`src/rtl/compound_arbiter.sv`:
```
// ============================================================================
// Module   : compound_arbiter
// Brief    : Two-requester arbiter feeding one CompoundType channel, with
//            write priority, starvation guard and a transfer counter.
// Revision : 1.0 - initial release
// ============================================================================
`default_nettype none

package compound_arbiter_pkg;
    typedef enum logic {
        MODE_READ  = 1'b0,
        MODE_WRITE = 1'b1
    } mode_t;

    typedef struct packed {
        mode_t      mode;
        logic [7:0] x;
        logic [7:0] y;
    } CompoundType;
endpackage

module compound_arbiter
    import compound_arbiter_pkg::*;
#(
    parameter int PRIO_WRITE = 1,
    parameter int STARVE_MAX = 3,
    parameter int CNT_W      = 16
) (
    input  logic              clk,
    input  logic              rst,
    input  CompoundType       a_in,
    input  logic              a_in_sync,
    output logic              a_in_notify,
    input  CompoundType       b_in,
    input  logic              b_in_sync,
    output logic              b_in_notify,
    output CompoundType       m_out,
    input  logic              m_out_sync,
    output logic              m_out_notify,
    output logic              grant_id,
    output logic [CNT_W-1:0]  xfer_count
);

    localparam logic [3:0] c_STARVE_MAX = 4'(STARVE_MAX);
    localparam logic [3:0] c_STARVE_SAT = 4'hF;

    typedef enum logic [0:0] {
        ST_IDLE = 1'b0,
        ST_SEND = 1'b1
    } state_t;

    state_t             r_state,        w_state_nxt;
    logic               r_a_notify,     w_a_notify_nxt;
    logic               r_b_notify,     w_b_notify_nxt;
    logic               r_m_notify,     w_m_notify_nxt;
    CompoundType        r_m_out,        w_m_out_nxt;
    logic               r_grant_id,     w_grant_id_nxt;
    logic               r_last_grant,   w_last_grant_nxt;
    logic [3:0]         r_starve_a,     w_starve_a_nxt;
    logic [3:0]         r_starve_b,     w_starve_b_nxt;
    logic [CNT_W-1:0]   r_xfer_count,   w_xfer_count_nxt;

    logic               w_contested;
    logic               w_win_b;

    assign w_contested = a_in_sync & b_in_sync;

    // Winner selection; only meaningful while at least one sync is high.
    always_comb begin
        w_win_b = b_in_sync;
        if (w_contested) begin
            if (r_starve_a >= c_STARVE_MAX) begin
                w_win_b = 1'b0;
            end else if (r_starve_b >= c_STARVE_MAX) begin
                w_win_b = 1'b1;
            end else if ((PRIO_WRITE != 0) && (a_in.mode != b_in.mode)) begin
                w_win_b = (b_in.mode == MODE_WRITE);
            end else begin
                w_win_b = ~r_last_grant;
            end
        end
    end

    always_comb begin
        w_state_nxt      = r_state;
        w_a_notify_nxt   = 1'b0;
        w_b_notify_nxt   = 1'b0;
        w_m_notify_nxt   = r_m_notify;
        w_m_out_nxt      = r_m_out;
        w_grant_id_nxt   = r_grant_id;
        w_last_grant_nxt = r_last_grant;
        w_starve_a_nxt   = r_starve_a;
        w_starve_b_nxt   = r_starve_b;
        w_xfer_count_nxt = r_xfer_count;

        case (r_state)
            ST_IDLE: begin
                if (a_in_sync | b_in_sync) begin
                    w_state_nxt      = ST_SEND;
                    w_m_out_nxt      = w_win_b ? b_in : a_in;
                    w_grant_id_nxt   = w_win_b;
                    w_last_grant_nxt = w_win_b;
                    w_a_notify_nxt   = ~w_win_b;
                    w_b_notify_nxt   = w_win_b;
                    w_m_notify_nxt   = 1'b1;
                    if (w_win_b) begin
                        w_starve_b_nxt = 4'd0;
                        if (w_contested && (r_starve_a != c_STARVE_SAT)) begin
                            w_starve_a_nxt = r_starve_a + 4'd1;
                        end
                    end else begin
                        w_starve_a_nxt = 4'd0;
                        if (w_contested && (r_starve_b != c_STARVE_SAT)) begin
                            w_starve_b_nxt = r_starve_b + 4'd1;
                        end
                    end
                end
            end
            ST_SEND: begin
                if (m_out_sync) begin
                    w_state_nxt      = ST_IDLE;
                    w_m_notify_nxt   = 1'b0;
                    w_xfer_count_nxt = r_xfer_count + CNT_W'(1);
                end
            end
            default: begin
                w_state_nxt = ST_IDLE;
            end
        endcase
    end

    // last_grant resets to B so that A wins the first round-robin tie.
    always_ff @(posedge clk or posedge rst) begin
        if (rst) begin
            r_state      <= ST_IDLE;
            r_a_notify   <= 1'b0;
            r_b_notify   <= 1'b0;
            r_m_notify   <= 1'b0;
            r_m_out      <= '{mode: MODE_READ, x: 8'd0, y: 8'd0};
            r_grant_id   <= 1'b0;
            r_last_grant <= 1'b1;
            r_starve_a   <= 4'd0;
            r_starve_b   <= 4'd0;
            r_xfer_count <= '0;
        end else begin
            r_state      <= w_state_nxt;
            r_a_notify   <= w_a_notify_nxt;
            r_b_notify   <= w_b_notify_nxt;
            r_m_notify   <= w_m_notify_nxt;
            r_m_out      <= w_m_out_nxt;
            r_grant_id   <= w_grant_id_nxt;
            r_last_grant <= w_last_grant_nxt;
            r_starve_a   <= w_starve_a_nxt;
            r_starve_b   <= w_starve_b_nxt;
            r_xfer_count <= w_xfer_count_nxt;
        end
    end

    assign a_in_notify  = r_a_notify;
    assign b_in_notify  = r_b_notify;
    assign m_out_notify = r_m_notify;
    assign m_out        = r_m_out;
    assign grant_id     = r_grant_id;
    assign xfer_count   = r_xfer_count;

endmodule

`default_nettype wire

```
`config.mk`:
```
export PLATFORM = ihp-sg13g2
export DESIGN_NAME = compound_arbiter
export DESIGN_NICKNAME = d
export VERILOG_FILES = /design/src/rtl/compound_arbiter.sv
export SDC_FILE = /design/constraint.sdc
export NUM_CORES = 1
export LEC_CHECK = 0
export BUFFER_PORTS_ARGS = -buffer_cell sg13g2_buf_2
export CAP_MARGIN = 20
export CORE_AREA = 20 20 127 130
export DETAILED_ROUTE_END_ITERATION = 10
export DIE_AREA = 0 0 147 150
export SLEW_MARGIN = 20
export SYNTH_ARGS = -nofsm -noshare
export SYNTH_HDL_FRONTEND = slang
export SYNTH_SLANG_ARGS = --single-unit
```
`constraint.sdc`:
```
create_clock -name clk -period 2.5 [get_ports clk]
set_input_delay 0.25 -clock clk [delete_from_list [all_inputs] [get_ports clk]]
set_output_delay 0.25 -clock clk [all_outputs]
set_load 0.02 [all_outputs]
```
==> impl_metrics.json <==
{
  "synth_nets": 222,
  "firstDrtPassIters": 4,
  "ctsResizeCount": 0,
  "synth_largest_area_cell": "dfrbpq_1",
  "ys_seq_elements": 47,
  "grt_pass1_wl_mm": 11.45,
  "die_h_um": 150,
  "r2r_start": "r_starve_a[2]$_DFFE_PP0P_",
  "p_int_mw": 1.736,
  "leakage_nw": 429.5,
  "multi_input_area_um2": 1537,
  "holdWs_ns": 0.1859,
  "drv_slew": 0,
  "regArea_um2": 2302,
  "cts_buffers": 9,
  "start_kind": "register",
  "grt.overflow.total": 0,
  "initial_core_util": 0.3481,
  "clk_latency_ns": 0.23,
  "clock-sinks": 47,
  "status": "completed",
  "min_period_ns": 1.481,
  "p_sw_mw": 0.5462,
  "grt_pass1_vias": 1699,
  "synth_top_cells_by_count": "dfrbpq_1, mux2_1, nand2_1",
  "die_w_um": 147,
  "synth_top_area_frac": 0.5864,
  "die_area_um2": 22050,
  "comb_power_share": 0.247,
  "ios": 76,
  "wire_per_inst_um": 27.60,
  "drt-initial-drc-count": 54,
  "post-route-period-util": 0.5924,
  "timing.setup.tns_ns": 0,
  "hold_viol_final": 0,
  "hold_end": "r_state$_DFF_PP0_",
  "num_tap_cells": 0,
  "hp-start": "m_out_sync",
  "p_sw_frac": 0.2393,
  "fillers": 689,
  "wl_mm": 7.589,
  "drt.antenna.violating_nets": 0,
  "place_congestion": 0.5244,
  "htreeDepth": 3,
  "slew-limit-headroom": 0.8439,
  "cts_tree": "done",
  "ys_types": 26,
  "syn_area_um2": 3926,
  "post-route-drc-count": 0,
  "synth_ff_type": "dfrbpq_1",
  "ys_seq_area_frac": 0.5864,
  "cp.arrival_ns": 1.60,
  "n_antenna_cell": 0,
  "holdBufCountCts": 0,
  "root_buffer": "buf_4",
  "ys_top_cells_by_area": "dfrbpq_1, mux2_1, xnor2_1, nand2_1, xor2_1",
  "clkPwrFrac": 0.128,
  "cap_viol_max_count": 0,
  "synth_warnings": 1,
  "avgSynthCellArea_um2": 21.46,
  "vias": 1554,
  "rr_endpoint": "m_out[13]$_DFFE_PP0P_",
  "final_nets": 315,
  "rrSetupSlack_ns": 1.02,
  "io_buffers": 75,
  "row_count": 28,
  "worst_clock_skew_ns": 0.005413,
  "antenna_found_initial": 0,
  "crit_path_max_fanout": 8,
  "layout-drive-gt1-share": 0.3236,
  "worstMarginPinSlew_ns": 0.3915,
  "syn_inst": 183,
  "layout_setup_ws_ns": 1.019,
  "dp_hpwl_mm": 6.155,
  "grt_max_degree": 9,
  "drv_fanout": 0,
  "setup_viol": 0,
  "required_ns": 2.62,
  "viasPerCell": 5.651,
  "finalPower_mw": 2.282,
  "seq_power_share": 0.625,
  "area_growth_pct": 21.95,
  "power_density_nw_per_um2": 476.7,
  "grtUsageTotal": 0.04841,
  "worstSetupPathType": "reg2reg",
  "fin_util": 0.4246,
  "clk_pin_slew_ns": 0.04,
  "rsz0062_at_grt": "no",
  "coreArea_um2": 11280,
  "clockBufferDepth": 2,
  "r2r_cells": 6,
  "min_path_type": "in2reg",
  "fmax_mhz": 675.2,
  "vdd_drop_max_mv": 3.057,
  "synth.most_common_cell": "dfrbpq_1",
  "cts_setup_buffers": 0,
  "min_path_cells": 2,
  "pre_cts_ws_ns": 0.8950,
  "endpoint_kind": "register"
}
[flip-flops by register name (all words and copies together), names as in the netlist]
signal	count
r_state	1
r_starve_b	4
a_in_notify	1
grant_id	1
xfer_count	16
m_out	17
m_out_notify	1
r_starve_a	4
r_last_grant	1
b_in_notify	1
[worst max-delay path, cell delays in order (launching register included)]
cell and delay [ns]:
dfrbpq_1 0.19, nor2_1 0.06, nand4_1 0.20, a22oi_1 0.36, buf_1 0.24, mux2_1 0.20, mux2_1 0.11
[routing by layer]
layer   global-route usage  up-vias  wire length, um
Metal5                   0        -                0
Metal4                   0        0               43
Metal3             0.07966       16             3445
Metal2              0.1191      679             4101
Metal1                   -      859                -
[per-stage QoR]
step	area, um2	cells
3_5_place_dp	4652	265
4_1_cts	4788	275
6_report	4788	275
5_1_grt	4788	275
3_3_place_gp	4652	265
2_1_floorplan	3926	183
[area by class of cell]
class                      instances  share of cell area
clock buffer                       9             0.02728
clock inverter                     1            0.001137
inverter                           9             0.01023
multi-input combinational        123              0.3210
sequential                        47              0.4809
timing repair buffer              86              0.1595
[worst max path at each step]
stage                              startpoint                  endpoint  cells past startpoint
floorplan                                 rst     a_in_notify$_DFF_PP0_                      1
global placement                    b_in_sync      m_out[7]$_DFFE_PP0P_                      6
detailed placement                  b_in_sync  r_last_grant$_DFFE_PP1P_                      7
CTS                 r_starve_a[0]$_DFFE_PP0P_  r_last_grant$_DFFE_PP1P_                      7
global route        r_starve_a[0]$_DFFE_PP0P_  r_last_grant$_DFFE_PP1P_                      7
finish              r_starve_a[2]$_DFFE_PP0P_     m_out[13]$_DFFE_PP0P_                      6
[power by group through the flow]
stage	sequential, mW	clock (mW)	combinational [mW]
after floorplan	1.53	0	0.252
after global placement	1.44	0	0.565
after detailed placement	1.44	0	0.571
after CTS	1.43	0.304	0.573
after global routing	1.45	0.326	0.611
final	1.43	0.292	0.563
[kinds of logic after synthesis]
group / Yosys count / share of synthesized area
AOI/OAI and AO/OA: 19 / 0.05033
DFF: 47 / 0.5864
buffers and inverters: 13 / 0.02218
and+or+nand+nor: 55 / 0.1322
xor gates and xnor gates: 19 / 0.07024
muxes: 30 / 0.1386
[placed cells by master (no fill, tap or decap)]
master     n
buf_2     77
dfrbpq_1  47
mux2_1    30
nand2_1   16
xnor2_1   12
inv_1     10
buf_4      9
buf_1      9
o21ai_1    8
nand4_1    7
xor2_1     7
nand3_1    6
and2_1     5
nor2_1     5
a21o_1     5
a22oi_1    4
nand2b_1   3
nor2b_1    3
and4_1     2
nor4_2     2
or2_1      2
a21oi_1    2
nor3_1     1
and2_2     1
or3_1      1
and3_1     1
Power figures use the tool's default switching activity.
